File: config.mk
export PLATFORM = asap7
export DESIGN_NAME = led_blink_scheduler
export DESIGN_NICKNAME = d
export VERILOG_FILES = /design/src/rtl/led_blink_scheduler.sv
export SDC_FILE = /design/constraint.sdc
export NUM_CORES = 1
export LEC_CHECK = 0
export BUFFER_PORTS_ARGS = -buffer_cell BUFx2_ASAP7_75t_R
export CAP_MARGIN = 20
export CORE_MARGIN = 0.5
export CORE_UTILIZATION = 60
export CORNER = TC
export CTS_CLUSTER_DIAMETER = 15
export DETAILED_ROUTE_END_ITERATION = 10
export GPL_ROUTABILITY_DRIVEN = 0
export PLACE_DENSITY = 0.82
export SETUP_SLACK_MARGIN = 30.0
export SYNTH_ARGS = -nofsm -noshare
export SYNTH_HDL_FRONTEND = slang
export SYNTH_SLANG_ARGS = --single-unit
File: constraint.sdc
# times in ps, capacitances in fF
create_clock -name clk -period 455 [get_ports clk]
set_input_delay 45.5 -clock clk [delete_from_list [all_inputs] [get_ports clk]]
set_output_delay 45.5 -clock clk [all_outputs]
set_load 0.5 [all_outputs]
File: src/rtl/led_blink_scheduler.sv
// ============================================================================
// led_blink_scheduler
// ----------------------------------------------------------------------------
// Purpose:
//    Command-driven LED blink sequencer. A command (on ticks, off ticks,
//    repeat count) is taken over a valid/ready handshake. The block then
//    plays the ON/OFF pattern on the LED and pulses done when the last
//    repetition ends. A repeat count of 0 loops until abort.
//
// Parameters:
//    CLK_HZ    input clock frequency
//    TICK_HZ   phase time base; TICK_DIV = CLK_HZ/TICK_HZ must be >= 2
//    TW        width of the on/off tick fields
//    CW        width of the repeat count
//
// Ports:
//    clk        in   system clock, rising edge
//    rst_n      in   asynchronous active-low reset
//    cmd_valid  in   command offered
//    cmd_ready  out  command can be accepted (from state/slot and abort only)
//    cmd_on     in   ON phase length in ticks
//    cmd_off    in   OFF phase length in ticks
//    cmd_count  in   repetitions, 0 = repeat until abort
//    abort      in   stop the current pattern (ignored when idle)
//    led        out  LED drive, 1 = ON
//    busy       out  pattern in progress
//    done       out  one-cycle pulse on natural completion
//
// Build option:
//    LED_BLINK_SCHED_QUEUE_EN  adds a one-entry pending command slot, so a
//                              command can be accepted while busy and is
//                              launched on the completion edge.
// ============================================================================
module led_blink_scheduler #(
   parameter int CLK_HZ  = 12_000_000,
   parameter int TICK_HZ = 1000,
   parameter int TW      = 16,
   parameter int CW      = 8
) (
   input  logic          clk,
   input  logic          rst_n,
   input  logic          cmd_valid,
   output logic          cmd_ready,
   input  logic [TW-1:0] cmd_on,
   input  logic [TW-1:0] cmd_off,
   input  logic [CW-1:0] cmd_count,
   input  logic          abort,
   output logic          led,
   output logic          busy,
   output logic          done
);

   localparam int            TICK_DIV   = CLK_HZ / TICK_HZ;
   localparam int            PW         = $clog2(TICK_DIV);
   localparam logic [PW-1:0] PRESC_LAST = PW'(TICK_DIV - 1);

   localparam logic [1:0] S_IDLE = 2'd0;
   localparam logic [1:0] S_ON   = 2'd1;
   localparam logic [1:0] S_OFF  = 2'd2;

   logic [1:0]    r_state;
   logic [PW-1:0] r_presc;
   logic [TW-1:0] r_ticks;
   logic [TW-1:0] r_on;
   logic [TW-1:0] r_off;
   logic [CW-1:0] r_count;
   logic          r_done;

   logic          w_accept;
   logic          w_wrap;
   logic          w_phaseEnd;
   logic          w_complete;
   logic          w_start;
   logic [TW-1:0] w_sOn;
   logic [TW-1:0] w_sOff;
   logic [CW-1:0] w_sCount;

   assign busy = (r_state != S_IDLE);
   assign led  = (r_state == S_ON);
   assign done = r_done;

   assign w_accept   = cmd_valid && cmd_ready;
   assign w_wrap     = (r_presc == PRESC_LAST);
   // The tick counter holds the ticks still to run including the current
   // one, so the phase ends on the wrap that would take it from 1 to 0.
   assign w_phaseEnd = busy && w_wrap && (r_ticks == TW'(1));
   // Natural completion: the last phase of the last repetition ends.
   assign w_complete = w_phaseEnd && ((r_state == S_OFF) || (r_off == '0))
                       && (r_count == CW'(1));

`ifdef LED_BLINK_SCHED_QUEUE_EN
   logic          r_pendFull;
   logic [TW-1:0] r_pendOn;
   logic [TW-1:0] r_pendOff;
   logic [CW-1:0] r_pendCount;
   logic          w_store;

   assign cmd_ready = !r_pendFull && !abort;

   // Pick what starts on this edge: a fresh command when idle, or on the
   // completion edge the pending command (or a command offered right then
   // with an empty slot). Anything accepted mid-pattern goes to the slot.
   always_comb begin
      w_start  = 1'b0;
      w_store  = 1'b0;
      w_sOn    = cmd_on;
      w_sOff   = cmd_off;
      w_sCount = cmd_count;
      if (!busy) begin
         w_start = w_accept;
      end else if (w_complete && !abort) begin
         if (r_pendFull) begin
            w_start  = 1'b1;
            w_sOn    = r_pendOn;
            w_sOff   = r_pendOff;
            w_sCount = r_pendCount;
         end else begin
            w_start = w_accept;
         end
      end else begin
         w_store = w_accept;
      end
   end

   // Pending slot: filled by a mid-pattern accept, emptied when its command
   // launches or when an abort kills the running pattern.
   always_ff @(posedge clk or negedge rst_n) begin
      if (!rst_n) begin
         r_pendFull  <= 1'b0;
         r_pendOn    <= '0;
         r_pendOff   <= '0;
         r_pendCount <= '0;
      end else if (busy && abort) begin
         r_pendFull <= 1'b0;
      end else if (w_store) begin
         r_pendFull  <= 1'b1;
         r_pendOn    <= cmd_on;
         r_pendOff   <= cmd_off;
         r_pendCount <= cmd_count;
      end else if (w_complete && r_pendFull) begin
         r_pendFull <= 1'b0;
      end
   end
`else
   // Without a slot, commands are only taken while idle.
   assign cmd_ready = (r_state == S_IDLE) && !abort;
   assign w_start   = w_accept;
   assign w_sOn     = cmd_on;
   assign w_sOff    = cmd_off;
   assign w_sCount  = cmd_count;
`endif

   // Main sequencer. The prescaler restarts at every launch and phase entry
   // so each phase lasts exactly ticks*TICK_DIV cycles, and it stays at 0
   // while idle. Abort wins over everything, including a completion edge.
   always_ff @(posedge clk or negedge rst_n) begin
      if (!rst_n) begin
         r_state <= S_IDLE;
         r_presc <= '0;
         r_ticks <= '0;
         r_on    <= '0;
         r_off   <= '0;
         r_count <= '0;
         r_done  <= 1'b0;
      end else begin
         r_done <= 1'b0;
         if (busy && abort) begin
            r_state <= S_IDLE;
            r_presc <= '0;
         end else if (w_start) begin
            r_on    <= w_sOn;
            r_off   <= w_sOff;
            r_count <= w_sCount;
            r_presc <= '0;
            // An empty pattern finishes at once; a launch on the completion
            // edge also carries the finishing command's done pulse.
            r_done  <= w_complete || ((w_sOn == '0) && (w_sOff == '0));
            if (w_sOn != '0) begin
               r_state <= S_ON;
               r_ticks <= w_sOn;
            end else if (w_sOff != '0) begin
               r_state <= S_OFF;
               r_ticks <= w_sOff;
            end else begin
               r_state <= S_IDLE;
            end
         end else if (busy) begin
            r_presc <= w_wrap ? '0 : r_presc + 1'b1;
            if (w_phaseEnd) begin
               if ((r_state == S_ON) && (r_off != '0)) begin
                  r_state <= S_OFF;
                  r_ticks <= r_off;
               end else if (r_count == CW'(1)) begin
                  r_state <= S_IDLE;
                  r_done  <= 1'b1;
               end else begin
                  // A count of 0 means endless, so it is never decremented.
                  if (r_count != '0) begin
                     r_count <= r_count - 1'b1;
                  end
                  if (r_on != '0) begin
                     r_state <= S_ON;
                     r_ticks <= r_on;
                  end else begin
                     r_state <= S_OFF;
                     r_ticks <= r_off;
                  end
               end
            end else if (w_wrap) begin
               r_ticks <= r_ticks - 1'b1;
            end
         end
      end
   end

endmodule

==> out/metrics.cfg, run 1 <==
[die]
initial_core_util = 0.614
ios = 48
die-height_um = 11.7
fp.dieW_um = 11.7
core-area_um2 = 112
fp.dieArea_um2 = 137
rows = 39

[critical_path]
critical_path.max_fanout = 16
arrival_ps = 467
critical_path_class = register to register
cp-start-kind = register
critPathMaxStageDelay_ps = 78
worstPathCellList = OR4x2 > OR5x1 > OR5x1 > OR3x1 > BUFx3 > AO21x1 > OA31x2
critical_path_required_ps = 512
endpoint_kind = register
worst_path_max_delay_cell = DFFASRHQNx1
cp_common_cell = OR5x1

[logic_synthesis]
syn_area_um2 = 68.8
ys_ff_latch = 73
ys_types = 34
yosysSeqAreaShare = 0.402
syn_avg_cell_area_um2 = 0.137
ys.flop_type = DFFASRHQNx1
synthCells = 504
async_reset_ff_frac = 1.00
yosys_warnings = 1

[finish]
nets = 659
final_cell_mix = 78 x AO21x1, 73 x DFFASRHQNx1, 73 x TIEHIx1, 69 x INVx1, 49 x BUFx2
stdcell_area_um2 = 78.2
mostFrequentLayoutCell = AO21x1
drive_gt1_frac = 0.281
syn2layout_area_growth_pct = 13.6
diodes = 0

[route]
drt-total-wl_um = 1470
wire_per_inst_um = 2.11
vias = 5285
drt_iter0_markers = 162
drc = 0
ant_nets = 0
viasPerCell = 7.58
first_pass_iters = 4

[power]
peakVddDrop_mv = 4.86
p_leak_nw = 52.8
power.density_nw_per_um2 = 10300

[status]
status = finished clean

[job]
maxCapViolCount = 0

[cts]
cts.sinks = 73
clk_latency_ps = 63
cts.path.max_buffers = 2
cts_made_buffers = 9
ctsResizeCount = 0
path_clk_slew_ps = 22
htreeDepth = 3
root_buffer = BUFx4
cts_tree = done

[timing]
setup_viol = 0
maxSlewHeadroom = 0.251
hold_viol = 0
rsz0062_at_grt = false
tns_ps = 0
timing.final.crit_share = 0.902
fin_crit_ps = 410
fmax_ghz = 2.44
tightest_slew_ps = 240
slew_viol_final = 0
fin_skew_ps = 4.56

[placed_design]
port_buffers = 47
dp_hpwl_um = 1060
placed_cell_area_um2 = 75.8

[min_path]
hp-class = primary input to register

[global_routing]
grt_pass1_wl_um = 2360
grt_pass1_vias = 4889
grt_overflow = 0
grtUsageTotal = 0.135
grt_max_degree = 74

cell usage after synthesis (9+ instances only):
cell type,instances,share of area
AO21x1,78,0.099
DFFASRHQNx1,73,0.40
INVx1,69,0.044
AND2x2,38,0.048
BUFx2,26,0.028
AND3x1,24,0.031
NAND2x1,20,0.025
AO221x1,16,0.034
OA211x2,16,0.027
AND4x1,14,0.021
OA31x2,14,0.044
AOI21x1,12,0.020
XNOR2x2,12,0.028
NOR2x1,11,0.014
OA21x2,9,0.013
OAI21x1,9,0.015
OR4x1,9,0.013
area by class of cell:
type / count / area, um2
clock buffer: 15 / 1.98
inverter: 69 / 3.02
fill: 612 / 33.8
multi-input combinational: 331 / 35.5
tap: 78 / 2.27
timing repair buffer: 58 / 4.49
sequential: 73 / 27.7
tie: 73 / 3.19
through the flow:
| stage | power [mW] | hold slack, ps | utilization | setup slack (ps) | instances |
|---|---|---|---|---|---|
| final | 0.809 | 3.91 | 0.698 | 44.7 | 697 |
| after global routing | 0.835 | 1.58 | 0.698 | 36.4 | 697 |
| after CTS | 0.806 | 0.186 | 0.697 | 49.7 | 696 |
| after global placement | 0.655 | 61.1 | 0.677 | 39.7 | 679 |
| after detailed placement | 0.661 | 61.7 | 0.677 | 31.9 | 679 |
| after floorplan | 0.617 | 24.3 | - | 54.4 | 576 |
power breakdown:
part	switching (mW)	internal, mW
clock	0.0633	0.0815
sequential	0.0746	0.264
combinational	0.151	0.174
logic make-up (layout without fill, tap and decap cells):
kind of cell           Yosys count  count (layout)  synth area share
buffers and inverters           99             142            0.0807
other                            1              73          0.000636
XOR/XNOR                        13              13            0.0303
AND/OR/NAND/NOR                151             151             0.207
flip-flops                      73              73             0.402
AO/OA/AOI/OAI                  167             167             0.280
final timing paths:
path | startpoint | to | slack, ps | cells after the start
min | cmd_count[3] | r_count[3]$_DFFE_PN0P_ | 4 | 3
max in group asynchronous | rst_n | r_on[0]$_DFFE_PN0P_ | 365 | 2
max reg2reg | r_presc[1]$_DFFE_PN0P_ | r_ticks[10]$_DFFE_PN0P_ | 45 | 7
max | r_presc[1]$_DFFE_PN0P_ | r_ticks[10]$_DFFE_PN0P_ | 45 | 7
min in group asynchronous | rst_n | r_on[8]$_DFFE_PN0P_ | 26 | 2
min reg2reg | r_on[11]$_DFFE_PN0P_ | r_on[11]$_DFFE_PN0P_ | 61 | 1
routing by layer:
layer	routed length, um	share of wire	GRT usage	vias up
M7	0	0	0	-
M6	0	0	0	0
M5	25	0.017	0.0298	0
M4	196	0.13	0.0259	40
M3	744	0.51	0.277	457
M2	502	0.34	0.329	2851
M1	-	-	-	1937
flip-flops by register name, summed over array words and instances, names as in the netlist:
name and cells:
r_off 16, r_on 16, r_ticks 16, r_presc 14
r_count 8, r_state 2, done 1
critical path, delay by kind of cell, from the launching register on:
| family | cells | cell delay [ps] |
|---|---|---|
| simple gates | 4 | 231 |
| flops | 1 | 78 |
| buf+inv | 1 | 38 |
| compound gates | 2 | 55 |
repair_timing:
item,in CTS,in global routing
setup endpoints to repair,3,0
hold endpoints to repair,0,1
hold buffers,0,1
setup buffers,2,0
Note: power is estimated with default switching activity, not from simulation.
==> run 2: changes to the inputs <==
Settings changed: CORE_UTILIZATION 60 to 54, PLACE_DENSITY 0.82 to 0.78.
Clock period 455 ps to 340 ps, I/O delays scaled along.
==> out/metrics.cfg, run 2 (synthesized netlist as in run 1, its figures left out) <==
[die]
fp.dieArea_um2 = 151
die-height_um = 12.3
rows = 41
initial_core_util = 0.553
core-area_um2 = 124
ios = 48
fp.dieW_um = 12.3

[finish]
drive_gt1_frac = 0.344
nets = 711
fin_util = 0.670
diodes = 0
syn2layout_area_growth_pct = 21.0
final_cell_mix = 77 x AO21x1, 73 x DFFASRHQNx1, 73 x TIEHIx1, 68 x INVx1, 56 x BUFx2
stdcell_area_um2 = 83.3
mostFrequentLayoutCell = AO21x1
largest_registers = r_off: 16 flops, r_on: 16 flops, r_ticks: 16 flops

[critical_path]
worstPathCellList = AND4x1 > BUFx3 > AND4x1 > AND4x1 > BUFx3 > OA211x2 > OA31x2
r2r-start = r_ticks[4]$_DFFE_PN0P_
arrival_ps = 387
critical_path.max_fanout = 7
critPathMaxStageDelay_ps = 75
endpoint_kind = register
critical_path_class = register to register
cp_common_cell = AND4x1
crit_family = simple AND/OR/NAND/NOR gates
cp_num_buf_inv = 2
worst_path_max_delay_cell = DFFASRHQNx1
cp-start-kind = register
r2r_slack_ps = -1
cp-startpoint = r_ticks[4]$_DFFE_PN0P_
critical_path_required_ps = 386

[timing]
fin_hold_ws_ps = 6.39
tightest_slew_ps = 141
fin_skew_ps = 4.09
setup_slack_ps = -1.41
rsz0062_at_grt = true
maxSlewHeadroom = 0.558
slew_viol_final = 0
fmax_ghz = 2.93
hold_viol = 0
timing.final.crit_share = 1.00
fin_crit_ps = 341
setup_viol = 6

[power]
intPower_mw = 0.712
combPwrFrac = 0.467
switching_share = 0.359
totalPowerFinal_mw = 1.11
p_clk_frac = 0.144
power.density_nw_per_um2 = 13300
seqPwrFrac = 0.389
peakVddDrop_mv = 7.69
p_switching_mw = 0.399
p_leak_nw = 61.6

[global_routing]
grt_pass1_vias = 5174
grt_max_degree = 74
grt_overflow = 0
grtUsageTotal = 0.134
grt_pass1_wl_um = 2510

[job]
maxCapViolCount = 0

[placed_design]
dp_hpwl_um = 1170
port_buffers = 47
dp_slack_ps = 1.26
placed_cell_area_um2 = 79.6

[route]
first_pass_iters = 4
drt-total-wl_um = 1610
viasPerCell = 7.48
drt_iter0_markers = 125
drc = 0
ant_nets = 0
wire_per_inst_um = 2.14
vias = 5619

[status]
status = finished, violations left
violations = negative setup slack

[cts]
cts.path.max_buffers = 2
clk_latency_ps = 63
htreeDepth = 3
cts.sinks = 73
cts_tree = done
cts_made_buffers = 9
path_clk_slew_ps = 22
root_buffer = BUFx4

[min_path]
hp-class = primary input to asynchronous set/reset pin

run 2: changes by cell type in the layout (fill, tap and decap cells not counted), moves of 2 or more:
cell,delta
BUFx10,-4
BUFx8,+2
BUFx2,+7
BUFx6f,+11
BUFx3,+33
run 2: worst paths after layout:
path,endpoint,cells after the start
min in group clk,r_count[7]$_DFFE_PN0P_,3
worst min register to register,r_on[11]$_DFFE_PN0P_,1
worst min-delay path,r_on[5]$_DFFE_PN0P_,3
worst max register to register,r_ticks[2]$_DFFE_PN0P_,7
worst max-delay path,r_ticks[2]$_DFFE_PN0P_,7
max in group asynchronous,r_count[0]$_DFFE_PN0P_,3
run 2: power groups by stage:
stage | sequential (mW) | clock, mW | combinational [mW]
after global routing | 0.437 | 0.170 | 0.540
after global placement | 0.435 | 0 | 0.492
final | 0.432 | 0.160 | 0.519
after detailed placement | 0.437 | 0 | 0.500
after CTS | 0.431 | 0.161 | 0.506
after floorplan | 0.435 | 0 | 0.393
run 2: layout make-up:
cell class	count	area, um2
Timing Repair Buffer	110	9.61
Inverter	69	3.03
Sequential cell	73	27.7
Tie cell	73	3.19
Fill cell	704	41.1
Tap cell	82	2.39
Clock buffer	13	1.52
Multi-Input combinational cell	331	35.9
run 2: timing repair:
action / 4_1_cts / 5_1_grt
gates resized for setup: 7 / 2
hold endpoints to repair: 18 / 0
cloned: 1 / 1
pin swaps: 5 / 8
hold buffers: 8 / 0
endpoints found under the setup margin: 19 / 23
setup buffers: 0 / 9
run 2: layer usage:
layer | wire length [um] | track usage
M4 | 195 | 0.0269
M6 | 0 | 0
M2 | 531 | 0.308
M5 | 36 | 0.0369
M7 | 0 | 0
M3 | 841 | 0.284
run 2: stage by stage:
step                cells  TNS, ps
global route          751    -97.1
CTS                   741        0
floorplan             576     -750
global placement      719        0
detailed placement    719        0
finish                751    -4.75
run 2: worst register-to-register path, stage delays in order (launching register included):
cell and delay (ps):
DFFASRHQNx1 75, AND4x1 53, BUFx3 33, AND4x1 39, AND4x1 43, BUFx3 28, OA211x2 29, OA31x2 25
==> run 3: changes to the inputs <==
Settings changed: CORE_ASPECT_RATIO set to 1.1, CORE_MARGIN 0.5 to not set.
==> out/metrics.cfg, run 3 (synthesized netlist as in run 1, its figures left out) <==
[status]
status = finished, violations left
violations = negative setup slack

[global_routing]
grt_overflow = 0
grt_max_degree = 56
grt_pass1_wl_um = 2530
grt_pass1_vias = 5201
grtUsageTotal = 0.111

[finish]
mostFrequentLayoutCell = AO21x1
final_cell_mix = 77 x AO21x1, 73 x DFFASRHQNx1, 73 x TIEHIx1, 68 x INVx1, 54 x BUFx2
diodes = 0
nets = 713
fin_util = 0.675
drive_gt1_frac = 0.346
fillCellCount = 683
largest_registers = r_off: 16 flops, r_on: 16 flops, r_ticks: 16 flops
syn2layout_area_growth_pct = 21.8

[die]
rows = 43
fp.dieW_um = 12.8
core-area_um2 = 124
die-height_um = 13.8
ios = 48
initial_core_util = 0.554
fp.dieArea_um2 = 177

[cts]
htreeDepth = 3
cts.path.max_buffers = 2
clk_latency_ps = 65
root_buffer = BUFx4
path_clk_slew_ps = 24
cts.sinks = 73
cts_made_buffers = 9
cts_tree = done

[timing]
fmax_ghz = 2.89
setup_slack_ps = -5.72
rsz0062_at_grt = true
hold_viol = 0
maxSlewHeadroom = 0.502
tightest_slew_ps = 159
fin_skew_ps = 4.85
slew_viol_final = 0
fin_crit_ps = 346
setup_viol = 13
timing.final.crit_share = 1.02

[route]
vias = 5528
viasPerCell = 7.27
ant_nets = 0
first_pass_iters = 4
drt-total-wl_um = 1600
wire_per_inst_um = 2.10
drt_iter0_markers = 136
drc = 0

[placed_design]
port_buffers = 47
dp_slack_ps = -5.97
dp_hpwl_um = 1200

[power]
switching_share = 0.368
combPwrFrac = 0.467
p_leak_nw = 62.4
power.density_nw_per_um2 = 13500
intPower_mw = 0.718
p_switching_mw = 0.418
peakVddDrop_mv = 6.86
p_clk_frac = 0.156
seqPwrFrac = 0.377

[critical_path]
arrival_ps = 393
critical_path_required_ps = 387
critical_path_class = register to register
cp-start-kind = register
endpoint_kind = register
critical_path.max_fanout = 6

[job]
maxCapViolCount = 0

[min_path]
hp-class = primary input to asynchronous set/reset pin

run 3: cell types whose count changed in the layout (fill, tap and decap cells not counted), moves of 2 or more:
cell,change
BUFx3,+4
BUFx10,+3
BUFx6f,-3
BUFx2,-2
BUFx8,-2
INVx3,+2
INVx5,+2
run 3: per-layer routing:
metal | track usage | routed length, um | up-vias
M3 | 0.235 | 840 | 422
M6 | 0 | 0 | 0
M5 | 0.0334 | 46 | 0
M4 | 0.0252 | 189 | 48
M1 | - | - | 2046
M7 | 0 | 0 | -
M2 | 0.247 | 522 | 3012
run 3: per-stage QoR:
step | setup TNS [ps] | instance area (um2) | std cells | power [mW] | hold slack (ps)
after detailed placement | -5.97 | 80.1 | 728 | 0.943 | 60.3
after global routing | -134 | 83.8 | 760 | 1.17 | 2.57
after global placement | -1.11 | 80.1 | 728 | 0.933 | 58.8
after CTS | -25.4 | 83.2 | 757 | 1.12 | 4.55
final | -47.9 | 83.8 | 760 | 1.14 | 3.46
after floorplan | -750 | 72.0 | 576 | 0.828 | 12.8
run 3: layout make-up:
cell class / count / area, um2 / area share
Clock buffer: 11 / 1.33 / 0.0158
Clock inverter: 5 / 0.437 / 0.00522
Inverter: 69 / 3.03 / 0.0362
Multi-Input combinational cell: 331 / 35.8 / 0.427
Sequential cell: 73 / 27.7 / 0.330
Tap cell: 86 / 2.51 / 0.0299
Tie cell: 73 / 3.19 / 0.0381
Timing Repair Buffer: 112 / 9.83 / 0.117
run 3: worst max-delay path, cell delays in order, from the launching register on:
cell and delay [ps]:
DFFASRHQNx1 65, OR4x2 50, OR5x1 49, OR5x1 44, OR3x1 41, NAND2x2 24, BUFx6f 24, OA31x2 30
run 3: final timing paths:
| path | slack, ps | start | cells past startpoint | to |
|---|---|---|---|---|
| worst max-delay path | -6 | r_presc[2]$_DFFE_PN0P_ | 7 | r_ticks[3]$_DFFE_PN0P_ |
| worst min-delay path | 3 | rst_n | 2 | r_count[7]$_DFFE_PN0P_ |
| worst max register to register | -6 | r_presc[2]$_DFFE_PN0P_ | 7 | r_ticks[3]$_DFFE_PN0P_ |
| worst min register to register | 60 | r_on[11]$_DFFE_PN0P_ | 1 | r_on[11]$_DFFE_PN0P_ |
| max in group asynchronous | 231 | rst_n | 3 | r_ticks[4]$_DFFE_PN0P_ |
| min in group clk | 6 | cmd_count[7] | 3 | r_count[7]$_DFFE_PN0P_ |
run 3: power by group through the flow:
stage	Sequential, mW	Clock (mW)	Combinational, mW
after floorplan	0.435	0	0.393
after global placement	0.431	0	0.501
after detailed placement	0.434	0	0.509
after CTS	0.427	0.178	0.519
after global routing	0.433	0.186	0.552
final	0.428	0.178	0.530
run 3: what timing repair did:
action	in CTS	in global routing
hold buffers	7	0
setup buffers	6	3
gates resized for setup	7	6
cloned	0	0
endpoints found under the hold margin	38	0
pin swaps	7	7
endpoints found under the setup margin	25	30
